<file path="config.mk">
export PLATFORM = asap7
export DESIGN_NAME = cpu_instruction_dumper_flat
export DESIGN_NICKNAME = d
export VERILOG_FILES = /design/src/rtl/cpu_loader_pkg.sv /design/src/rtl/cpu_instruction_dumper_if.sv /design/src/rtl/cpu_instruction_dumper_tx.sv /design/src/rtl/cpu_instruction_dumper.sv /design/src/flat_wrapper.sv
export SDC_FILE = /design/constraint.sdc
export NUM_CORES = 1
export LEC_CHECK = 0
export ABC_AREA = 1
export ABC_CLOCK_PERIOD_IN_PS = 496
export CAP_MARGIN = 20
export CELL_PAD_IN_SITES_DETAIL_PLACEMENT = 1
export CELL_PAD_IN_SITES_GLOBAL_PLACEMENT = 2
export CORE_AREA = 2.5 2.5 13.3 13.5
export CORNER = BC
export DETAILED_ROUTE_END_ITERATION = 12
export DIE_AREA = 0 0 15.8 16
export DONT_BUFFER_PORTS = 1
export PLACE_DENSITY = 0.95
export SLEW_MARGIN = 20
export SYNTH_ARGS = -nofsm -noshare
export SYNTH_HDL_FRONTEND = slang
export SYNTH_HIERARCHICAL = 1
export SYNTH_MINIMUM_KEEP_SIZE = 0
export SYNTH_SLANG_ARGS = --single-unit
</file>
<file path="constraint.sdc">
# times in ps, capacitances in fF
create_clock -name clk -period 496 [get_ports clk]
set_input_delay 0 -clock clk [delete_from_list [all_inputs] [get_ports clk]]
set_output_delay 0 -clock clk [all_outputs]
set_load 0.5 [all_outputs]
</file>
<file path="src/rtl/cpu_loader_pkg.sv">
// Shared loader/dumper definitions: stream marker words and FSM encodings.
// Checksum phase is only reached when CPU_DUMP_CHECKSUM_EN is defined.
package cpu_loader_pkg;

    localparam logic [23:0] START_WORD   = 24'hFF0000;
    localparam logic [23:0] END_KEEP_PC  = 24'hFFF000;
    localparam logic [23:0] END_RESET_PC = 24'hFFFF00;

    typedef enum logic [2:0] {
        ST_IDLE,
        ST_START,
        ST_READ,
        ST_SEND,
        ST_END,
        ST_DONE
    } dump_state_e;

    typedef enum logic [1:0] {
        PH_START_W,
        PH_DATA_W,
        PH_CSUM_W,
        PH_END_W
    } dump_phase_e;

    typedef enum logic [1:0] {
        HS_IDLE,
        HS_REQ,
        HS_WAIT
    } hs_state_e;

    // Byte idx of a 24-bit word, LSB byte first; idx 3 never occurs.
    function automatic logic [7:0] word_byte(input logic [23:0] w, input logic [1:0] idx);
        logic [7:0] b;
        case (idx)
            2'd0:    b = w[7:0];
            2'd1:    b = w[15:8];
            default: b = w[23:16];
        endcase
        return b;
    endfunction

endpackage

</file>
<file path="src/rtl/cpu_instruction_dumper_if.sv">
// UART tx handshake and iRAM read port of the instruction dumper.
interface cpu_instruction_dumper_if #(parameter int ADDR_W = 8);

    // Four-phase tx: source raises tx_req with tx_byte stable, sink raises tx_ack,
    // source drops tx_req, sink drops tx_ack; tx_req never rises while tx_ack is high.
    logic              tx_req;
    logic [7:0]        tx_byte;
    logic              tx_ack;
    logic              iRAM_read_enable;
    logic [ADDR_W-1:0] extern_iRAM_addr;
    logic              iRAM_data_valid;
    logic [23:0]       iRAM_data_out;

    modport master (
        output tx_req, tx_byte, iRAM_read_enable, extern_iRAM_addr,
        input  tx_ack, iRAM_data_valid, iRAM_data_out
    );

    modport slave (
        input  tx_req, tx_byte, iRAM_read_enable, extern_iRAM_addr,
        output tx_ack, iRAM_data_valid, iRAM_data_out
    );

endinterface

</file>
<file path="src/rtl/cpu_instruction_dumper_tx.sv">
// Four-phase req/ack byte driver; latches the byte on start and pulses done
// once the sink has released tx_ack.
module tx_byte_handshake
    import cpu_loader_pkg::*;
(
    input  logic       clk,
    input  logic       rst,
    input  logic       start_i,
    input  logic [7:0] byte_i,
    input  logic       tx_ack_i,
    output logic       tx_req_o,
    output logic [7:0] tx_byte_o,
    output logic       done_o,
    output hs_state_e  state_o
);

    hs_state_e  state_q, state_d;
    logic [7:0] byte_q, byte_d;

    always_ff @(posedge clk) begin
        if (rst) begin
            state_q <= HS_IDLE;
            byte_q  <= 8'h00;
        end else begin
            state_q <= state_d;
            byte_q  <= byte_d;
        end
    end

    always_comb begin
        state_d = state_q;
        byte_d  = byte_q;
        done_o  = 1'b0;
        case (state_q)
            HS_IDLE: begin
                if (start_i) begin
                    byte_d  = byte_i;
                    state_d = HS_REQ;
                end
            end
            HS_REQ: begin
                if (tx_ack_i) state_d = HS_WAIT;
            end
            HS_WAIT: begin
                if (!tx_ack_i) begin
                    done_o  = 1'b1;
                    state_d = HS_IDLE;
                end
            end
            default: state_d = HS_IDLE;
        endcase
    end

    assign tx_req_o  = (state_q == HS_REQ);
    assign tx_byte_o = byte_q;
    assign state_o   = state_q;

endmodule

</file>
<file path="src/rtl/cpu_instruction_dumper.sv">
// Dumps iRAM words 0..DEPTH-1 to the UART framed by start/end marker words.
// Define CPU_DUMP_CHECKSUM_EN to append an 8-bit data checksum word before the end word.
module cpu_instruction_dumper
    import cpu_loader_pkg::*;
#(
    parameter int DEPTH  = 256,
    parameter int ADDR_W = 8
) (
    input  logic                     clk,
    input  logic                     rst,
    input  logic                     dump_req,
    input  logic                     HALT_flag,
    cpu_instruction_dumper_if.master bus,
    output logic                     cpu_paused,
    output logic                     dump_busy,
    output logic                     dump_done,
    output dump_state_e              dbg_state_o,
    output hs_state_e                dbg_hs_state_o
);

    localparam logic [ADDR_W-1:0] LAST_ADDR = ADDR_W'(DEPTH - 1);

    dump_state_e       state_q, state_d;
    dump_phase_e       phase_q, phase_d;
    logic [1:0]        byte_idx_q, byte_idx_d;
    logic [23:0]       word_buf_q, word_buf_d;
    logic [ADDR_W-1:0] addr_q, addr_d;
    logic              rd_en_q, rd_en_d;
    logic              paused_q, paused_d;
    logic              inflight_q, inflight_d;
    logic              hs_start, hs_done;
`ifdef CPU_DUMP_CHECKSUM_EN
    logic [7:0]        sum_q, sum_d;
`endif

    always_ff @(posedge clk) begin
        if (rst) begin
            state_q    <= ST_IDLE;
            phase_q    <= PH_START_W;
            byte_idx_q <= 2'd0;
            word_buf_q <= 24'h000000;
            addr_q     <= '0;
            rd_en_q    <= 1'b0;
            paused_q   <= 1'b0;
            inflight_q <= 1'b0;
`ifdef CPU_DUMP_CHECKSUM_EN
            sum_q      <= 8'h00;
`endif
        end else begin
            state_q    <= state_d;
            phase_q    <= phase_d;
            byte_idx_q <= byte_idx_d;
            word_buf_q <= word_buf_d;
            addr_q     <= addr_d;
            rd_en_q    <= rd_en_d;
            paused_q   <= paused_d;
            inflight_q <= inflight_d;
`ifdef CPU_DUMP_CHECKSUM_EN
            sum_q      <= sum_d;
`endif
        end
    end

    always_comb begin
        state_d    = state_q;
        phase_d    = phase_q;
        byte_idx_d = byte_idx_q;
        word_buf_d = word_buf_q;
        addr_d     = addr_q;
        rd_en_d    = rd_en_q;
        paused_d   = paused_q;
        inflight_d = inflight_q;
        hs_start   = 1'b0;
`ifdef CPU_DUMP_CHECKSUM_EN
        sum_d      = sum_q;
`endif
        case (state_q)
            ST_IDLE: begin
                if (dump_req && HALT_flag) begin
                    paused_d   = 1'b1;
                    word_buf_d = START_WORD;
                    phase_d    = PH_START_W;
                    byte_idx_d = 2'd0;
                    addr_d     = '0;
`ifdef CPU_DUMP_CHECKSUM_EN
                    sum_d      = 8'h00;
`endif
                    state_d    = ST_SEND;
                end
            end
            ST_SEND: begin
                if (!inflight_q) begin
                    hs_start   = 1'b1;
                    inflight_d = 1'b1;
`ifdef CPU_DUMP_CHECKSUM_EN
                    if (phase_q == PH_DATA_W) sum_d = sum_q + word_byte(word_buf_q, byte_idx_q);
`endif
                end else if (hs_done) begin
                    inflight_d = 1'b0;
                    if (byte_idx_q == 2'd2) begin
                        byte_idx_d = 2'd0;
                        case (phase_q)
                            PH_START_W: state_d = ST_READ;
                            PH_DATA_W: begin
                                if (addr_q == LAST_ADDR) begin
`ifdef CPU_DUMP_CHECKSUM_EN
                                    word_buf_d = {16'h0000, sum_q};
                                    phase_d    = PH_CSUM_W;
`else
                                    word_buf_d = END_KEEP_PC;
                                    phase_d    = PH_END_W;
`endif
                                end else begin
                                    addr_d  = addr_q + ADDR_W'(1);
                                    state_d = ST_READ;
                                end
                            end
                            PH_CSUM_W: begin
                                word_buf_d = END_KEEP_PC;
                                phase_d    = PH_END_W;
                            end
                            default: state_d = ST_DONE;
                        endcase
                    end else begin
                        byte_idx_d = byte_idx_q + 2'd1;
                    end
                end
            end
            ST_READ: begin
                // Strobe stays up until the RAM answers; latency is unbounded.
                rd_en_d = 1'b1;
                if (rd_en_q && bus.iRAM_data_valid) begin
                    word_buf_d = bus.iRAM_data_out;
                    rd_en_d    = 1'b0;
                    phase_d    = PH_DATA_W;
                    state_d    = ST_SEND;
                end
            end
            ST_DONE: begin
                paused_d = 1'b0;
                addr_d   = '0;
                state_d  = ST_IDLE;
            end
            default: state_d = ST_IDLE;
        endcase
    end

    tx_byte_handshake u_tx (
        .clk       (clk),
        .rst       (rst),
        .start_i   (hs_start),
        .byte_i    (word_byte(word_buf_q, byte_idx_q)),
        .tx_ack_i  (bus.tx_ack),
        .tx_req_o  (bus.tx_req),
        .tx_byte_o (bus.tx_byte),
        .done_o    (hs_done),
        .state_o   (dbg_hs_state_o)
    );

    assign bus.iRAM_read_enable = rd_en_q;
    assign bus.extern_iRAM_addr = addr_q;
    assign cpu_paused           = paused_q;
    assign dump_busy            = (state_q != ST_IDLE);
    assign dump_done            = (state_q == ST_DONE);
    assign dbg_state_o          = state_q;

endmodule

</file>
<file path="src/flat_wrapper.sv">
// flat-port wrapper written by rule: the top's interface ports become plain ports
module cpu_instruction_dumper_flat import cpu_loader_pkg::*;
#(
    parameter int DEPTH  = 256,
    parameter int ADDR_W = 8
)
  (clk, rst, dump_req, HALT_flag, cpu_paused, dump_busy, dump_done, dbg_state_o, dbg_hs_state_o, bus_tx_req, bus_tx_byte, bus_iRAM_read_enable, bus_extern_iRAM_addr, bus_tx_ack, bus_iRAM_data_valid, bus_iRAM_data_out);
  cpu_instruction_dumper_if #(.ADDR_W(ADDR_W)) bus_i ();
  input  logic clk;
  input  logic rst;
  input  logic dump_req;
  input  logic HALT_flag;
  output logic cpu_paused;
  output logic dump_busy;
  output logic dump_done;
  output dump_state_e dbg_state_o;
  output hs_state_e dbg_hs_state_o;
  output wire logic [$bits(bus_i.tx_req)-1:0] bus_tx_req;
  output wire logic [$bits(bus_i.tx_byte)-1:0] bus_tx_byte;
  output wire logic [$bits(bus_i.iRAM_read_enable)-1:0] bus_iRAM_read_enable;
  output wire logic [$bits(bus_i.extern_iRAM_addr)-1:0] bus_extern_iRAM_addr;
  input wire logic [$bits(bus_i.tx_ack)-1:0] bus_tx_ack;
  input wire logic [$bits(bus_i.iRAM_data_valid)-1:0] bus_iRAM_data_valid;
  input wire logic [$bits(bus_i.iRAM_data_out)-1:0] bus_iRAM_data_out;
  assign bus_tx_req = bus_i.tx_req;
  assign bus_tx_byte = bus_i.tx_byte;
  assign bus_iRAM_read_enable = bus_i.iRAM_read_enable;
  assign bus_extern_iRAM_addr = bus_i.extern_iRAM_addr;
  assign bus_i.tx_ack = bus_tx_ack;
  assign bus_i.iRAM_data_valid = bus_iRAM_data_valid;
  assign bus_i.iRAM_data_out = bus_iRAM_data_out;
  cpu_instruction_dumper #(.DEPTH(DEPTH), .ADDR_W(ADDR_W)) u_core (.clk(clk), .rst(rst), .dump_req(dump_req), .HALT_flag(HALT_flag), .bus(bus_i), .cpu_paused(cpu_paused), .dump_busy(dump_busy), .dump_done(dump_done), .dbg_state_o(dbg_state_o), .dbg_hs_state_o(dbg_hs_state_o));
endmodule
</file>
<file path="asap7_excerpts/config.mk">
# Excerpt of asap7/config.mk
# The design's config.mk overrides what is set with ?=.
export DONT_USE_CELLS          = *x1p*_ASAP7* *xp*_ASAP7*
export DONT_USE_CELLS          += SDF* ICG*
export MIN_ROUTING_LAYER       ?= M2
export MIN_CLK_ROUTING_LAYER   ?= M4
export MAX_ROUTING_LAYER       ?= M7
</file>
<file path="asap7_excerpts/tech.lef">
# Excerpt of asap7/lef/asap7_tech_1x_201209.lef
LAYER M1
  TYPE ROUTING ;
  DIRECTION VERTICAL ;
  PITCH 0.036 ;
  WIDTH 0.018 ;
END M1
LAYER M2
  TYPE ROUTING ;
  DIRECTION HORIZONTAL ;
  WIDTH 0.018 ;
  PITCH 0.045 0.036 ;
END M2
LAYER M3
  TYPE ROUTING ;
  DIRECTION VERTICAL ;
  PITCH 0.036 ;
  WIDTH 0.018 ;
END M3
LAYER M4
  TYPE ROUTING ;
  DIRECTION HORIZONTAL ;
  PITCH 0.048 ;
  WIDTH 0.024 ;
END M4
LAYER M5
  TYPE ROUTING ;
  DIRECTION VERTICAL ;
  PITCH 0.048 ;
  WIDTH 0.024 ;
END M5
LAYER M6
  TYPE ROUTING ;
  DIRECTION HORIZONTAL ;
  PITCH 0.064 ;
  WIDTH 0.032 ;
END M6
LAYER M7
  TYPE ROUTING ;
  DIRECTION VERTICAL ;
  PITCH 0.064 ;
  WIDTH 0.032 ;
  TYPE ROUTING ;
  DIRECTION VERTICAL ;
END M7
# Excerpt of asap7/lef/asap7sc7p5t_28_R_1x_220121a.lef
SITE asap7sc7p5t
  CLASS CORE ;
  SIZE 0.054 BY 0.270 ;
END asap7sc7p5t
</file>
<file path="asap7_excerpts/setRC.tcl">
# Excerpt of asap7/setRC.tcl
# Resistance in kohm and capacitance in fF, per um of wire. Final timing uses extracted values instead.
set_layer_rc -layer M2 -resistance 4.62311E-02 -capacitance 1.84542E-01
set_layer_rc -layer M3 -resistance 3.63251E-02 -capacitance 1.53955E-01
set_layer_rc -layer M4 -resistance 2.03083E-02 -capacitance 1.89434E-01
set_layer_rc -layer M5 -resistance 1.93005E-02 -capacitance 1.71593E-01
set_layer_rc -layer M6 -resistance 1.18619E-02 -capacitance 1.76146E-01
set_layer_rc -layer M7 -resistance 1.25311E-02 -capacitance 1.47030E-01
set_wire_rc -signal -resistance 3.23151E-02 -capacitance 1.73323E-01
set_wire_rc -clock -resistance 5.13971E-02 -capacitance 1.44549E-01
</file>
<file path="asap7_excerpts/cells.lib">
/* Excerpt of the cell library that the flow read, with its values unchanged. Cells: for some kinds
   of gate, the type with the most instances after synthesis (run 1). It also covers part of the
   worst setup path after synthesis (run 1). Some of that path's arcs have their delay table, in
   full. Units and nominal conditions, the same in each file, are given once. Other cells,
   attributes and tables are omitted. */
/* asap7/lib/NLDM/asap7sc7p5t_AO_RVT_FF_nldm_211120.lib.gz */
library (asap7sc7p5t_AO_RVT_FF_nldm_211120) {
  delay_model : table_lookup;
  capacitive_load_unit (1,ff);
  leakage_power_unit : "1pW";
  time_unit : "1ps";
  voltage_unit : "1V";
  nom_temperature : 0;
  nom_voltage : 0.77;
  operating_conditions (PVT_0P77V_0C) {
    process : 1;
    temperature : 0;
    voltage : 0.77;
  }
  lu_table_template (delay_template_7x7_x1) {
    variable_1 : input_net_transition;
    variable_2 : total_output_net_capacitance;
  }
  cell (AOI21x1_ASAP7_75t_R) {
    area : 0.11664;
    leakage_power () {
      value : 80.7926;
    }
    pin (Y) {
      direction : output;
      function : "(!A1 * !B) + (!A2 * !B)";
      timing () {
        related_pin : "A2";
        timing_sense : negative_unate;
        timing_type : combinational;
        cell_rise (delay_template_7x7_x1) {
          index_1 ("5, 10, 20, 40, 80, 160, 320");
          index_2 ("0.36, 0.72, 1.44, 2.88, 5.76, 11.52, 23.04");
          values ( \
            "6.61904, 7.57595, 9.43794, 13.1391, 20.4504, 35.0378, 64.2007", \
            "7.76555, 8.77546, 10.6628, 14.3608, 21.6687, 36.3202, 65.4578", \
            "9.39493, 10.5845, 12.7651, 16.7629, 24.143, 38.7732, 67.8957", \
            "11.7534, 13.1869, 15.8286, 20.4805, 28.7235, 43.594, 72.5818", \
            "15.2158, 17.0023, 20.3459, 26.1667, 36.0269, 52.7429, 82.5106", \
            "20.6427, 22.9044, 27.1395, 34.3163, 46.5634, 66.3428, 100.886", \
            "29.273, 32.1719, 37.6842, 47.0505, 62.379, 87.3435, 128.041" \
          );
        }
      }
    }
    pin (A1) {
      direction : input;
      capacitance : 1.23979;
    }
    pin (A2) {
      direction : input;
      capacitance : 1.08977;
    }
    pin (B) {
      direction : input;
      capacitance : 1.24162;
    }
  }
}
/* asap7/lib/NLDM/asap7sc7p5t_INVBUF_RVT_FF_nldm_220122.lib.gz */
library (asap7sc7p5t_INVBUF_RVT_FF_nldm_211120) {
  lu_table_template (delay_template_7x7_x1) {
    variable_1 : input_net_transition;
    variable_2 : total_output_net_capacitance;
  }
  cell (BUFx12f_ASAP7_75t_R) {
    area : 0.26244;
    pin (Y) {
      direction : output;
      function : "A";
      timing () {
        related_pin : "A";
        timing_sense : positive_unate;
        timing_type : combinational;
        cell_rise (delay_template_7x7_x1) {
          index_1 ("5, 10, 20, 40, 80, 160, 320");
          index_2 ("5.76, 11.52, 23.04, 46.08, 92.16, 184.32, 368.64");
          values ( \
            "11.7695, 13.6289, 16.8438, 22.693, 33.9706, 56.3319, 100.961", \
            "13.2901, 15.1454, 18.3575, 24.2125, 35.4957, 57.8589, 102.44", \
            "15.7783, 17.655, 20.8807, 26.7487, 38.0435, 60.4112, 105.031", \
            "19.1883, 21.0962, 24.3763, 30.2871, 41.639, 64.019, 108.627", \
            "23.5832, 25.5927, 28.9187, 34.8112, 46.1412, 68.6625, 113.301", \
            "29.0419, 31.2327, 34.75, 40.7354, 52.1633, 74.497, 118.995", \
            "35.1259, 37.5945, 41.4923, 47.8605, 59.261, 81.5759, 126.105" \
          );
        }
      }
    }
    pin (A) {
      direction : input;
      capacitance : 2.60175;
    }
  }
  cell (INVx1_ASAP7_75t_R) {
    area : 0.04374;
    leakage_power () {
      value : 32.6162;
    }
    pin (Y) {
      direction : output;
      function : "!A";
    }
    pin (A) {
      direction : input;
      capacitance : 0.683716;
    }
  }
}
/* asap7/lib/NLDM/asap7sc7p5t_OA_RVT_FF_nldm_211120.lib.gz */
library (asap7sc7p5t_OA_RVT_FF_nldm_211120) {
  cell (OAI21x1_ASAP7_75t_R) {
    area : 0.11664;
    leakage_power () {
      value : 91.5746;
    }
    pin (Y) {
      direction : output;
      function : "(!A1 * !A2) + (!B)";
    }
    pin (A1) {
      direction : input;
      capacitance : 1.23921;
    }
    pin (A2) {
      direction : input;
      capacitance : 1.07892;
    }
    pin (B) {
      direction : input;
      capacitance : 1.37889;
    }
  }
}
/* asap7/lib/NLDM/asap7sc7p5t_SIMPLE_RVT_FF_nldm_211120.lib.gz */
library (asap7sc7p5t_SIMPLE_RVT_FF_nldm_250407) {
  lu_table_template (delay_template_7x7) {
    variable_1 : input_net_transition;
    variable_2 : total_output_net_capacitance;
  }
  cell (NOR2x1_ASAP7_75t_R) {
    area : 0.08748;
    pin (Y) {
      direction : output;
      function : "(!A * !B)";
      timing () {
        related_pin : "A";
        timing_sense : negative_unate;
        timing_type : combinational;
        cell_fall (delay_template_7x7) {
          index_1 ("5, 10, 20, 40, 80, 160, 320");
          index_2 ("0.72, 1.44, 2.88, 5.76, 11.52, 23.04, 46.08");
          values ( \
            "6.96654, 8.75091, 12.1944, 18.948, 32.341, 59.0431, 112.399", \
            "8.47459, 10.2766, 13.7406, 20.5226, 33.9263, 60.629, 113.963", \
            "10.7685, 13.0528, 16.8839, 23.7075, 37.1277, 63.8568, 117.242", \
            "13.8616, 16.8677, 21.8466, 29.9675, 43.6113, 70.3589, 123.718", \
            "18.0619, 21.9238, 28.4973, 39.1519, 55.9191, 83.3349, 136.721", \
            "23.8376, 28.8276, 37.3514, 51.4132, 73.4674, 107.691, 162.808", \
            "31.9482, 38.4618, 49.5851, 67.7862, 96.8577, 141.957, 211.3" \
          );
        }
      }
    }
    pin (A) {
      direction : input;
      capacitance : 1.08944;
    }
    pin (B) {
      direction : input;
      capacitance : 1.10419;
    }
  }
}
/* asap7/lib/NLDM/asap7sc7p5t_SEQ_RVT_FF_nldm_220123.lib */
library (asap7sc7p5t_SEQ_RVT_FF_nldm_220123) {
  cell (DFFHQNx1_ASAP7_75t_R) {
    area : 0.2916;
    leakage_power () {
      value : 150.698;
    }
    pin (QN) {
      direction : output;
      function : "IQN";
    }
    pin (CLK) {
      direction : input;
      capacitance : 0.52201;
    }
    pin (D) {
      direction : input;
      capacitance : 0.62135;
    }
    ff (IQN,IQNN) {
      clocked_on : "CLK";
      next_state : "!D";
    }
  }
}
</file>
Yosys cells after proc, flatten, opt, wreduce, memory -nomap -nowiden
Cells that the tools add are included.
{"block": "classes", "n_addsub": 2, "n_eq_ne": 24, "n_mux": 49, "reduce_logical": 18}
{"op": "$mux 24", "count": 6}
{"op": "$pmux 24 s3", "count": 1}
{"op": "$mux 8", "count": 6}
{"op": "$pmux 24 s2", "count": 1}
{"op": "$mux 2", "count": 12}
{"op": "$pmux 8 s3", "count": 1}
{"op": "$mux 3", "count": 6}
{"op": "$pmux 3 s3", "count": 2}
{"op": "$pmux 8 s2", "count": 1}
{"op": "$ne 2x1->1 const B", "count": 7}
{"op": "$reduce_and 7->1", "count": 2}
{"op": "$pmux 2 s3", "count": 2}
{"op": "$reduce_bool 3->1", "count": 3}
{"op": "$add 8x1->8 const B", "count": 1}
{"op": "$eq 8x8->1 const B", "count": 1}
{"op": "$mux 1", "count": 8}
{"op": "$ne 2x2->1 const B", "count": 4}
{"op": "$pmux 2 s2", "count": 2}
{"op": "$reduce_and 8->1", "count": 1}
{"op": "$eq 2x1->1 const B", "count": 3}
{"op": "$eq 2x2->1 const B", "count": 3}
{"op": "$eq 3x2->1 const B", "count": 2}
{"op": "$logic_not 2->1", "count": 3}
{"op": "$ne 3x3->1 const B", "count": 2}
{"op": "other kinds (10)", "count": 13}
{"block": "word_totals", "wordCells": 103, "in_bits": 30, "register_bits": 52, "output_inout_bits": 26}

Depth between registers and ports, before layout
Gate-level depths: netlist (run 1).
{"block": "depth", "word_depth": 7, "ltp_mapped": 11, "ltp_nobuf": 10}

Modules after synthesis
Netlist (run 1), hierarchy kept.
{"module": "cpu_instruction_dumper", "instances": 1, "area_each_um2": 43.478, "seq_area_each_um2": 12.247, "cells_per_inst": 343}
{"module": "tx_byte_handshake", "instances": 1, "area_each_um2": 6.823, "seq_area_each_um2": 2.916, "cells_per_inst": 56}

Least setup slack after synthesis (run 1)
Ideal clock, no wire load.
{"block": "synth_path", "kind": "flip-flop to flip-flop", "from": "reg u_core.u_tx.state_q[1], in the netlist u_core/u_tx/state_o[1]", "to": "reg u_core.phase_q[1]", "n_path_buf": 1, "setup_ps": 13.9, "path_stages_with_launch": 12, "setup_slack_ps": 280.0, "arrival_time_ps": 202.1, "required_ps": 482.1, "synth_period_minus_slack_ps": 216.0, "cell_sequence": "DFFHQNx1 -> INVx1 -> NAND2x1 -> NOR2x1 -> NAND2x1 -> NOR2x1 -> NOR2x1 -> NOR2x2 -> NAND2x2 -> BUFx12f -> OAI21x1 -> AOI21x1"}
{"block": "synth_between", "elab_chain_len": 4}
{"item": "start: declaration", "line": "cpu_instruction_dumper_tx.sv:17", "source": "hs_state_e state_q, state_d;"}
{"item": "start signal: assignment", "line": "cpu_instruction_dumper_tx.sv:25", "source": "state_q <= state_d;"}
{"item": "$eq 2x2->1", "line": "cpu_instruction_dumper_tx.sv:34", "source": "case (state_q)"}
{"item": "$mux 1", "line": "cpu_instruction_dumper_tx.sv:34"}
{"item": "net u_core.hs_done", "line": "cpu_instruction_dumper.sv:31", "source": "logic hs_start, hs_done;"}
{"item": "$ne 2x1->1 (no line)"}
{"item": "$reduce_and 8->1 (no line)"}
{"item": "end signal: assignment", "line": "cpu_instruction_dumper.sv:51", "source": "phase_q <= phase_d;"}
{"item": "end: declaration", "line": "cpu_instruction_dumper.sv:24", "source": "dump_phase_e phase_q, phase_d;"}
The timed path passes the listed nets, and every way through them passes these cells.
A chain may end at the register's enable or synchronous reset.

Worst setup path in the final report (run 1)
{"block": "layout_path", "from": "reg u_core.state_q[1], in the netlist u_core/dbg_state_o[1]", "to": "reg u_core.word_buf_q[1]"}
{"block": "layout_between", "elab_chain_len": 3, "word_cells_on_any_way": 13, "cone_classes": "eq/ne (9); mux (1); reduce/logical (3)"}
{"item": "start: declaration", "line": "cpu_instruction_dumper.sv:23", "source": "dump_state_e state_q, state_d;"}
{"item": "start signal: assignment", "line": "cpu_instruction_dumper.sv:50", "source": "state_q <= state_d;"}
{"item": "$eq 3x2->1 / $logic_not 3->1 (equally long branches)", "line": "cpu_instruction_dumper.sv:77", "source": "case (state_q)"}
{"item": "$ne 3x2->1 (no line) (tied with other cells)"}
{"item": "$reduce_and 8->1 (no line)"}
{"item": "end signal: assignment", "line": "cpu_instruction_dumper.sv:53", "source": "word_buf_q <= word_buf_d;"}
{"item": "end: declaration", "line": "cpu_instruction_dumper.sv:26", "source": "logic [23:0] word_buf_q, word_buf_d;"}
Several ways; a longest one is shown, not always the timed one.

Cells and area after synthesis (run 1), for the excerpt's cell types
{"cell": "INVx1", "count": 58, "area_um2": 2.537}
{"cell": "DFFHQNx1", "count": 52, "area_um2": 15.163}
{"cell": "AOI21x1", "count": 42, "area_um2": 4.899}
{"cell": "OAI21x1", "count": 40, "area_um2": 4.666}
{"cell": "NOR2x1", "count": 36, "area_um2": 3.149}
{"cell": "BUFx12f", "count": 4, "area_um2": 1.050}
{"cell": "types not in the excerpt (23)", "count": 167, "area_um2": 18.837}
{"cell": "all cells", "count": 399, "area_um2": 50.301}

Worst setup path after synthesis (run 1), arc by arc
Ideal clock, no wire load.
{"block": "synth_launch", "kind": "flip-flop to flip-flop", "launch_clock_arrival_ps": 0.0}
{"cell": "DFFHQNx1", "arc": "CLK -> QN", "edge_in_out": "rise -> rise", "input_slew_ps": 0.0, "fanout": 4, "load_fF": 3.76, "arc_delay_ps": 43.8}
{"cell": "INVx1", "arc": "A -> Y", "edge_in_out": "rise -> fall", "input_slew_ps": 30.8, "fanout": 2, "load_fF": 1.58, "arc_delay_ps": 12.2}
{"cell": "NAND2x1", "arc": "B -> Y", "edge_in_out": "fall -> rise", "input_slew_ps": 14.9, "fanout": 2, "load_fF": 2.09, "arc_delay_ps": 13.2}
{"cell": "NOR2x1", "arc": "B -> Y", "edge_in_out": "rise -> fall", "input_slew_ps": 23.6, "fanout": 1, "load_fF": 1.05, "arc_delay_ps": 10.5}
{"cell": "NAND2x1", "arc": "A -> Y", "edge_in_out": "fall -> rise", "input_slew_ps": 11.5, "fanout": 2, "load_fF": 1.61, "arc_delay_ps": 12.4}
{"cell": "NOR2x1", "arc": "A -> Y", "edge_in_out": "rise -> fall", "input_slew_ps": 15.5, "fanout": 2, "load_fF": 2.18, "arc_delay_ps": 13.7}
{"cell": "NOR2x1", "arc": "B -> Y", "edge_in_out": "fall -> rise", "input_slew_ps": 16.7, "fanout": 1, "load_fF": 2.23, "arc_delay_ps": 13.4}
{"cell": "NOR2x2", "arc": "B -> Y", "edge_in_out": "rise -> fall", "input_slew_ps": 18.3, "fanout": 6, "load_fF": 7.48, "arc_delay_ps": 17.3}
{"cell": "NAND2x2", "arc": "A -> Y", "edge_in_out": "fall -> rise", "input_slew_ps": 23.0, "fanout": 8, "load_fF": 11.67, "arc_delay_ps": 27.8}
{"cell": "BUFx12f", "arc": "A -> Y", "edge_in_out": "rise -> rise", "input_slew_ps": 41.7, "fanout": 10, "load_fF": 10.78, "arc_delay_ps": 21.0}
{"cell": "OAI21x1", "arc": "A2 -> Y", "edge_in_out": "rise -> fall", "input_slew_ps": 10.9, "fanout": 1, "load_fF": 1.09, "arc_delay_ps": 8.0}
{"cell": "AOI21x1", "arc": "A2 -> Y", "edge_in_out": "fall -> rise", "input_slew_ps": 12.2, "fanout": 1, "load_fF": 0.62, "arc_delay_ps": 8.9}
{"block": "synth_path_end", "arrival_time_ps": 202.1, "required_ps": 482.1, "setup_slack_ps": 280.0}

==> metrics.cfg, run 1 <==
[run_status]
status=complete, no violations

[hold_path]
min_path_type=in -> reg
whs_endpoint=u_core/word_buf_q[14]$_SDFFE_PP0P_
whs_path_depth=5
holdCritStartpoint=bus_iRAM_data_out[14]

[sta]
finClkSkew_ps=3.284
period_share=0.6087
worst_pin_slew_ps=205.6
fmax_mhz=3312
fin_crit_ps=301.9
maxSlewViolCount=0
rsz0062_at_grt=no
setup_viol=0
setup_tns_ps=0
relSlewSlack=0.3575
hold_viol=0
fin_ws_ps=194.1
fin_hold_ws_ps=1.522

[pwr]
p_int_uw=364.4
irDropWorstVdd_uv=3223
p_leak_uw=0.03575
powerDensity_mw_per_mm2=11330
pwr-share-clk=0.141
power_frac_seq=0.355
swShare=0.4349
switchingPower_uw=280.4
comb_power_share=0.504

[grt]
grt.total_usage=0.05328
grt_pass1_vias=3576
grt_pass1_wl_um=1763
grt.overflow.total=0
grt_start_max_net_pins=40

[layout]
area.growth.synth_to_final_pct=13.13
final_util=0.4903
nFillCells=811
diodes=0
nNetsFinal=493
drive_gt1_frac=0.2851

[synthesis]
synth-async-reset-ratio=0
synth-seq-area-share=0.3014
netlist_instances=399
synth_area_um2=50.30
synth_nets=429
synth_cell_types=29
ys_warn_count=34
synth-seq-cells=52
syn_area_per_cell_um2=0.1261
dominantRegCellSynth=DFFHQNx1

[detailed_routing]
drc=0
antenna_left=0
drt-total-wl_um=1097
via_per_inst=6.344
m4_length_um=95
vias=3445
post_drt_wl_per_cell_um=2.020
wl_m3_um=569
firstDrtPassIters=4
wl_m2_um=383
drt_iter0_markers=34

[clock_network]
cts-root-buf=BUFx4
insertion_delay_ps=45
post-cts-setup-buffer-count=0
clk_pin_slew_ps=21
cts_tree=done
clock_sinks=52
cts-htree-levels=2
cts_resized=0
cts_made_buffers=5
cts_buffer_depth=2

[setup_path]
regToRegStartpoint=u_core/dbg_state_o[1]$_SDFFE_PP0P_
path_max_fanout=26
r2r_cells=7
critPathRequiredTime_ps=529
critPathLaunchType=flip-flop
cp.arrival_ps=335
cp-end-kind=flip-flop
reg2reg_to=u_core/word_buf_q[1]$_SDFFE_PP0P_
setup.worst_path.class=reg -> reg
reg2reg_slack_ps=194

[die]
num_rows=40
pin_count=56
die_y_um=16
start_util=0.4334
die_w_um=15.80
coreArea_um2=116.1
die-area_um2=252.8

[placement]
post-place-ws_ps=205.0
dp_hpwl_um=818
gp_congestion=0.5130
portBuffers=0

[run]
cap_viol_max_count=0

## synthesized netlist by cell type (5+ instances only)
cell type / instances / area share
AO22x1: 8 / 0.021
INVx1: 58 / 0.050
NAND2x2: 5 / 0.014
OAI21x1: 40 / 0.093
DFFHQNx1: 52 / 0.30
BUFx2: 5 / 0.0072
AOI21x1: 42 / 0.097
OR4x1: 8 / 0.016
NAND3x1: 31 / 0.099
BUFx3: 8 / 0.014
NOR2x2: 7 / 0.020
NAND2x1: 30 / 0.052
NOR2x1: 36 / 0.063
AND2x2: 18 / 0.031
AO21x1: 17 / 0.030
## cell type report
cell class / instances / area [um^2] / share of cell area
tap: 80 / 2.333 / 0.04099
multi-input combinational: 261 / 29.45 / 0.5176
inverter: 65 / 2.989 / 0.05252
clock buffer: 7 / 0.8165 / 0.01435
sequential: 52 / 15.16 / 0.2665
timing repair buffer: 78 / 6.153 / 0.1081
## power groups by stage
stage          Sequential, uW  Clock, uW  Combinational, uW
2_1_floorplan             232          0                313
3_3_place_gp              236          0                288
3_5_place_dp              236          0                291
4_1_cts                   229       91.9                326
5_1_grt                   231       95.9                342
6_report                  229       91.1                325
## routing by layer
layer,GRT usage,part of all wire,vias up
M1,-,-,1416
M2,0.1011,0.35,1868
M3,0.1152,0.52,122
M4,0.02418,0.087,39
M5,0.01655,0.043,0
M6,0,0,0
M7,0,0,-
## worst max-delay path by stage
stage | from | slack [ps] | to | cells after the start
after floorplan | u_core/u_tx/state_o[1]$_SDFFE_PP0P_ | 280 | u_core/phase_q[1]$_SDFFE_PP0P_ | 11
after global placement | u_core/dbg_state_o[1]$_SDFFE_PP0P_ | 176 | u_core/bus.extern_iRAM_addr[6]$_SDFFE_PP0P_ | 7
after detailed placement | u_core/dbg_state_o[1]$_SDFFE_PP0P_ | 205 | u_core/word_buf_q[23]$_SDFFE_PP0P_ | 7
after CTS | u_core/dbg_state_o[1]$_SDFFE_PP0P_ | 202 | u_core/word_buf_q[1]$_SDFFE_PP0P_ | 7
after global routing | u_core/dbg_state_o[1]$_SDFFE_PP0P_ | 185 | u_core/word_buf_q[5]$_SDFFE_PP0P_ | 7
final | u_core/dbg_state_o[1]$_SDFFE_PP0P_ | 194 | u_core/word_buf_q[1]$_SDFFE_PP0P_ | 7
## repair_timing
| item | 4_1_cts | 5_1_grt |
|---|---|---|
| setup endpoints to repair | 0 | 0 |
| hold buffers | 74 | 0 |
| hold endpoints to repair | 52 | 0 |
## critical path, stage by stage, from the launching register on
cell      delay (ps)
DFFHQNx1          81
NOR2x2            26
NAND2x1           48
OAI21x1           22
NOR2x2            59
NAND3x1           11
BUFx2             19
AOI21x1            8
## kinds of logic (layout without fill, tap and decap cells)
logic type      after synthesis  in the layout  synth area share
compound gates              112            112            0.2525
xor+xnor                      4              4           0.01275
buf+inv                      86            150            0.1130
flops                        52             52            0.3014
simple gates                145            145            0.3203
## sequential cells by signal (all words and copies together) (netlist names)
signal	count
u_core/inflight_q	1
u_core/u_tx/state_o	2
u_core/word_buf_q	24
u_core/u_tx/tx_byte_o	8
u_core/byte_idx_q	2
u_core/dbg_state_o	3
u_core/cpu_paused	1
u_core/phase_q	2
u_core/bus.iRAM_read_enable	1
u_core/bus.extern_iRAM_addr	8
## metrics by stage
step                cell area, um^2  power, uW  instances
floorplan                     50.30      545.3        399
detailed placement            50.69      527.2        462
CTS                           56.91      647.2        543
finish                        56.91      644.8        543
global placement              49.94      523.3        458
global route                  56.91      668.6        543
## placed cells by master, fill, tap and decap left out
cell type  Yosys  final
NAND2x1       30     30
NAND2x2        5      5
INVx3          3      3
BUFx12         0      3
AOI21x1       42     42
AND3x1         4      4
NOR3x1         3      3
AO21x1        17     17
DFFHQNx1      52     52
OAI21x1       40     40
BUFx2          5     75
OR4x1          8      8
AND3x4         1      1
AOI211x1       1      1
AND4x1         1      1
NOR2x2         7      7
XOR2x2         2      2
NOR2x1        36     36
AND2x2        18     18
OA21x2         3      3
INVx1         58     58
AO22x1         8      8
BUFx6f         4      2
NAND3x1       31     31
XNOR2x2        2      2
BUFx4          0      5
INVx2          4      4
OR2x2          1      1
OA211x2        1      1
Note: power is estimated with default switching activity, not from simulation.
==> inputs of run 2 (changes only) <==
- ABC_CLOCK_PERIOD_IN_PS: 496 -> 260
- CORE_AREA: 2.5 2.5 13.3 13.5 -> 2.5 2.5 14.3 14.5
- DIE_AREA: 0 0 15.8 16 -> 0 0 16.8 17
- PLACE_DENSITY: 0.95 -> 0.88
- clock period: 496 -> 260 ps (I/O delays scaled with it)
==> run 2 against run 1 <==
Effect of this change:
- total power increased by 100%
- non-clock buffer count rose by 7
- largest power group unchanged
- critical endpoint is now u_core/phase_q[0]$_SDFFE_PP0P_
- highest routed layer unchanged
- cell count increased by 2.6%
- clock skew increased by 0.34 ps
- combinational power increased by 100%
- clock power increased to 2.6 times the previous value
- maximum frequency up 26%
- via count about the same
- hold slack improved by 1.3 ps
==> metrics.cfg, run 2 (same netlist as run 1, synthesis figures left out) <==
[clock_network]
clock_sinks=52  ; unchanged
cts_made_buffers=5  ; unchanged
cts-root-buf=BUFx4
cts-htree-levels=2  ; unchanged
post-cts-setup-buffer-count=0  ; unchanged
clk_pin_slew_ps=25  ; +4 ps
cts_tree=done
cts_buffer_depth=2  ; unchanged
insertion_delay_ps=47  ; +3 ps

[detailed_routing]
post_drt_wl_per_cell_um=1.937  ; -4.1%
via_per_inst=6.183  ; -2.5%
drt_iter0_markers=54  ; +59%
drt-total-wl_um=1079  ; -1.6%
firstDrtPassIters=3  ; -1
antenna_left=0  ; unchanged
vias=3444  ; -0.029%
drc=0  ; unchanged

[setup_path]
critPathLaunchType=flip-flop
reg2reg_slack_ps=19  ; -175 ps
regToRegStartpoint=u_core/u_tx/state_o[1]$_SDFFE_PP0P_
cp-end-kind=flip-flop
path_max_fanout=26  ; unchanged
reg2reg_to=u_core/phase_q[0]$_SDFFE_PP0P_
setup.worst_path.class=reg -> reg
cp.arrival_ps=274  ; -61 ps
r2r_cells=11  ; +4
critPathRequiredTime_ps=293  ; -236 ps

[layout]
area.growth.synth_to_final_pct=15.62
layout_commonest_cell=BUFx2
largest_register_ffs=24  ; unchanged
diodes=0  ; unchanged
nNetsFinal=500  ; +1.4%
regMostFlops=u_core/word_buf_q
final_cell_mix=BUFx2 (77), INVx1 (58), DFFHQNx1 (52)
drive_gt1_frac=0.2972  ; +0.01214

[grt]
grt_util_m2=0.09663  ; -0.004472
grt-busiest-layer=M2
grt_pass1_wl_um=1708  ; -3.1%
grt_start_max_net_pins=40  ; unchanged
use_m4=0.02074  ; -0.003441
grt.overflow.total=0  ; unchanged
grt.total_usage=0.04632  ; -0.006954
m3_usage=0.09320  ; -0.02202
grt_pass1_vias=3442  ; -3.7%

[sta]
hold_viol=0  ; unchanged
rsz0062_at_grt=no
relSlewSlack=0.3787  ; +0.02121
fin_crit_ps=240.6  ; -61.36 ps
worst_pin_slew_ps=198.8  ; -6.787 ps
setup_viol=0  ; unchanged
period_share=0.9252  ; +0.3165
setup_tns_ps=0  ; unchanged
maxSlewViolCount=0  ; unchanged
finClkSkew_ps=3.624  ; +0.3402 ps
fmax_mhz=4157  ; +26%

[pwr]
p_total_uw=1317  ; +100%
p_leak_uw=0.03614  ; +1.1%
powerDensity_mw_per_mm2=22640  ; +100%
irDropWorstVdd_uv=6860  ; +110%

[hold_path]
whs_path_depth=5  ; unchanged
min_path_type=in -> reg
whs_endpoint=u_core/word_buf_q[21]$_SDFFE_PP0P_
holdCritStartpoint=bus_iRAM_data_out[21]

[die]
die-area_um2=285.6  ; +13%
pin_count=56  ; unchanged
coreArea_um2=136.0  ; +17%
num_rows=43  ; +7.5%
die_w_um=16.80  ; +6.3%
start_util=0.3697  ; -0.06368
die_y_um=17  ; +6.3%

[placement]
gp_congestion=0.5203  ; +1.4%
portBuffers=0  ; unchanged
dp_hpwl_um=814  ; -0.49%

[run]
cap_viol_max_count=0  ; unchanged

[run_status]
status=complete, no violations

-- run 2: changes by cell type in the layout (fill, tap and decap cells not counted) --
cell | before | now
BUFx12 | 3 | 1
BUFx2 | 75 | 77
BUFx24 | 0 | 1
BUFx3 | 0 | 4
BUFx6f | 2 | 4
CKINVDCx5p33 | 0 | 1
-- run 2: layout make-up --
type                            instances  area (um^2)
Tap cell                               86        2.508
Clock buffer                            7        1.181
Multi-Input combinational cell        261        29.45
Timing Repair Buffer                   85        6.546
Clock inverter                          1       0.3208
Sequential cell                        52        15.16
Inverter                               65        2.989
Fill cell                             872        77.89
-- run 2: worst max path at each step --
stage                                        startpoint                                 end  slack (ps)  cells past startpoint
finish              u_core/u_tx/state_o[1]$_SDFFE_PP0P_      u_core/phase_q[0]$_SDFFE_PP0P_          19                     11
global route         u_core/dbg_state_o[2]$_SDFFE_PP0P_   u_core/word_buf_q[9]$_SDFFE_PP0P_           9                     10
CTS                  u_core/dbg_state_o[2]$_SDFFE_PP0P_   u_core/word_buf_q[9]$_SDFFE_PP0P_          23                     10
detailed placement  u_core/u_tx/state_o[1]$_SDFFE_PP0P_  u_core/word_buf_q[22]$_SDFFE_PP0P_          30                     11
global placement    u_core/u_tx/state_o[1]$_SDFFE_PP0P_   u_core/word_buf_q[2]$_SDFFE_PP0P_          36                     11
floorplan           u_core/u_tx/state_o[1]$_SDFFE_PP0P_      u_core/phase_q[1]$_SDFFE_PP0P_          44                     11
-- run 2: critical path, cell delays in order, from the launching register on --
cell and delay [ps]:
DFFHQNx1 51, INVx1 14, NAND2x1 15, NOR2x1 12
NAND2x1 14, NOR2x1 15, NOR2x1 14, NOR2x2 18
NAND2x2 13, BUFx6f 20, OAI21x1 13, AOI21x1 10
-- run 2: per-layer routing --
| metal | routed length (um) | share of wire |
|---|---|---|
| M2 | 440 | 0.41 |
| M3 | 505 | 0.47 |
| M4 | 95 | 0.088 |
| M5 | 37 | 0.034 |
| M6 | 0 | 0 |
| M7 | 0 | 0 |
-- run 2: power breakdown --
part	switching (uW)	leakage [uW]	internal (uW)	total, uW
clock network	109	0.00116	127	236
registers	29.3	0.00852	401	430
logic	414	0.0265	236	650
total	553	0.0361	764	1320
-- run 2: metrics by stage --
stage                     utilization  instance area (um^2)  hold WS [ps]  cells  setup WS (ps)
after floorplan                     -                 50.30        -5.266    399          44.02
after global placement         0.3752                 51.04         2.068    472          36.19
after detailed placement       0.3752                 51.04         1.715    472          30.28
after CTS                      0.4275                 58.16         1.160    557          22.79
after global routing           0.4275                 58.16         2.954    557          8.931
final                          0.4275                 58.16         2.791    557          19.44
-- run 2: timing repair --
action,in CTS,in global routing
endpoints found under the hold margin,52,0
hold buffers,77,0
gates resized for setup,0,0
endpoints found under the setup margin,0,0
==> inputs of run 3 (changes only) <==
- ABC_AREA: 1 -> default
- CORE_AREA: 2.5 2.5 14.3 14.5 -> 2.5 2.5 13.6 13.8
- DIE_AREA: 0 0 16.8 17 -> 0 0 16.1 16.3
- PLACE_DENSITY: 0.88 -> 0.87
==> run 3 against run 2 <==
Effect of this change:
- die area is 8.1% lower
- clock skew decreased by 0.64 ps
- routed wire length fell by 1.5%
- global-route usage grew 0.14 points
- final area fell by 13%
- critical endpoint is now u_core/word_buf_q[9]$_SDFFE_PP0P_
- largest cell class unchanged
- largest power group is now registers
- highest routed layer unchanged
==> metrics.cfg, run 3 <==
[sta]
maxSlewViolCount=0  ; unchanged
worst_pin_slew_ps=165.2  ; -33.59 ps
fin_crit_ps=242.3  ; +1.723 ps
fmax_mhz=4127  ; -0.71%
period_share=0.9319  ; +0.006626
finClkSkew_ps=2.984  ; -0.6404 ps
setup_tns_ps=0  ; unchanged
setup_viol=0  ; unchanged
relSlewSlack=0.4837  ; +0.1050
hold_viol=0  ; unchanged
rsz0062_at_grt=no

[synthesis]
synth_area_um2=43.22  ; -14%
yosysTopAreaCell=DFFHQNx1
ys_warn_count=34  ; unchanged
synth_nets=380  ; -11%
yosys.area.top_type_share=0.3509  ; +0.04943
synth_top_cells_by_area=DFFHQNx1 (35%), AO21x1 (6.3%), AND4x1 (6.1%), NOR2x1 (5.9%), OA211x2 (5.7%)
synth-seq-area-share=0.3509  ; +0.04943
netlist_instances=350  ; -12%
synth-seq-cells=52  ; unchanged
netlist_top_cells_count=DFFHQNx1 (52), INVx1 (46), AO21x1 (31), NOR2x1 (29), AND4x1 (26)
syn_area_per_cell_um2=0.1235  ; -2.1%
synth-async-reset-ratio=0  ; unchanged
dominantRegCellSynth=DFFHQNx1
yosysMostFrequentCell=DFFHQNx1
synth_cell_types=34  ; +17%

[pwr]
p_leak_uw=0.03131  ; -13%
irDropWorstVdd_uv=5650  ; -18%
p_total_uw=1008  ; -23%
powerDensity_mw_per_mm2=19830  ; -12%

[run_status]
status=complete, no violations

[layout]
regMostFlops=u_core/word_buf_q
stdcell_area_um2=50.84  ; -13%
final_util=0.4169  ; -0.01059
final_cell_mix=BUFx2 (79), DFFHQNx1 (52), INVx1 (46)
drive_gt1_frac=0.3690  ; +0.07181
area.growth.synth_to_final_pct=17.65
layout_commonest_cell=BUFx2
largest_register_ffs=24  ; unchanged
diodes=0  ; unchanged
nFillCells=776  ; -11%
nNetsFinal=449  ; -10%

[setup_path]
crit_buf_inv=3  ; +1
cp-end-kind=flip-flop
path_max_fanout=24  ; -7.7%
slowest_delay_ps=41  ; -10 ps
cpMaxStageDelayCell=DFFHQNx1
crit_start=u_core/u_tx/state_o[1]$_SDFFE_PP0P_
critPathLaunchType=flip-flop
regToRegStartpoint=u_core/u_tx/state_o[1]$_SDFFE_PP0P_
crit_family=simple AND/OR/NAND/NOR gates
cp.arrival_ps=280  ; +6 ps
critPathRequiredTime_ps=298  ; +5 ps
setup.worst_path.class=reg -> reg
cp_common_cell=AND4x1
path_cells=INVx1 -> AND3x1 -> AND4x1 -> OA21x2 -> BUFx3 -> AND4x1 -> BUFx2 -> AO21x1

[clock_network]
clk_pin_slew_ps=23  ; -3 ps
cts-root-buf=BUFx4
cts_buffer_depth=2  ; unchanged
cts_tree=done
clock_sinks=52  ; unchanged
cts_made_buffers=5  ; unchanged
cts-htree-levels=2  ; unchanged
insertion_delay_ps=45  ; -2 ps

[hold_path]
holdCritStartpoint=bus_iRAM_data_out[19]
min_path_type=in -> reg

[detailed_routing]
drt_iter0_markers=85  ; +57%
post_drt_wl_per_cell_um=2.118  ; +9.3%
via_per_inst=6.659  ; +7.7%
antenna_left=0  ; unchanged
drc=0  ; unchanged
drt-total-wl_um=1063  ; -1.5%
firstDrtPassIters=2  ; -1
vias=3343  ; -2.9%

[die]
coreArea_um2=121.9  ; -10%
die-area_um2=262.4  ; -8.1%
die_w_um=16.10  ; -4.2%
die_y_um=16.30  ; -4.1%
pin_count=56  ; unchanged
num_rows=41  ; -4.7%
start_util=0.3544  ; -0.01536

[placement]
dp_hpwl_um=752.9  ; -7.5%
portBuffers=0  ; unchanged
place_area_um2=44.03  ; -14%
gp_congestion=0.5450  ; +4.7%

[grt]
grt.overflow.total=0  ; unchanged
grt_pass1_wl_um=1653  ; -3.2%
grt_start_max_net_pins=42  ; +5.0%
grt_pass1_vias=3209  ; -6.8%
grt.total_usage=0.04769  ; +0.001369

[run]
cap_viol_max_count=0  ; unchanged

==> run 3: changes by cell type after synthesis, sizes merged, moves of 14 or more <==
cell   previous run  this run
OAI21            40         4
NAND3            31         2
AO21             17        32
AND4              1        27
NOR2             43        29
NAND2            35        17
AOI21            42         1
INV              65        49
AND3              5        23
OA211             1        21
==> run 3: metal layers <==
metal / global-route usage / wire, um / up-vias
M1: - / - / 1368
M2: 0.1079 / 463 / 1804
M3: 0.09100 / 480 / 144
M4: 0.02135 / 87 / 27
M5: 0.01172 / 31 / 0
M6: 0 / 0 / 0
M7: 0 / 0 / -
==> run 3: cell type report <==
| type | instances | area, um^2 | share of cell area |
|---|---|---|---|
| flip-flops and latches | 52 | 15.16 | 0.2983 |
| clock inverters | 1 | 0.1021 | 0.002007 |
| well taps | 82 | 2.391 | 0.04703 |
| clock buffers | 7 | 1.021 | 0.02007 |
| multi-input cells | 223 | 23.33 | 0.4588 |
| inverters | 49 | 2.274 | 0.04474 |
| repair buffers | 88 | 6.561 | 0.1291 |
==> run 3: where the power goes <==
part / leakage (uW) / total (uW) / internal [uW] / switching [uW]
combinational: 0.0218 / 389 / 162 / 227
sequential: 0.00851 / 407 / 374 / 32.3
clock: 0.000962 / 212 / 106 / 107
==> run 3: through the flow <==
stage | worst slack, ps | cells | hold WS (ps)
3_3_place_gp | 30.99 | 416 | 1.313
4_1_cts | 19.76 | 502 | 1.489
3_5_place_dp | 28.51 | 416 | 1.243
5_1_grt | 11.18 | 502 | 2.189
6_report | 17.71 | 502 | 1.951
2_1_floorplan | 40.54 | 350 | 8.184
==> run 3: repair_timing <==
action	CTS	global route
resized for setup	0	0
setup buffers	0	0
endpoints found under the hold margin	52	0
hold buffers	78	0
==> run 3: worst min-delay path, stage by stage <==
cell,delay (ps)
BUFx2,11
NOR2x1,6
BUFx2,12
AND4x1,22
AOI211x1,8
==> run 3: worst paths after layout <==
kind | end | slack (ps) | cells after the start
max reg2reg | u_core/word_buf_q[9]$_SDFFE_PP0P_ | 18 | 8
max | u_core/word_buf_q[9]$_SDFFE_PP0P_ | 18 | 8
min reg2reg | u_core/word_buf_q[21]$_SDFFE_PP0P_ | 41 | 1
min | u_core/word_buf_q[19]$_SDFFE_PP0P_ | 2 | 5
==> run 3: kinds of logic (layout without fill, tap and decap cells) <==
| logic type | after synthesis | in the layout | share of synthesized area |
|---|---|---|---|
| AND/OR/NAND/NOR | 133 | 133 | 0.2993 |
| flip-flops | 52 | 52 | 0.3509 |
| XOR/XNOR | 1 | 1 | 0.003711 |
| AO/OA/AOI/OAI | 89 | 89 | 0.2368 |
| buffers and inverters | 75 | 145 | 0.1093 |
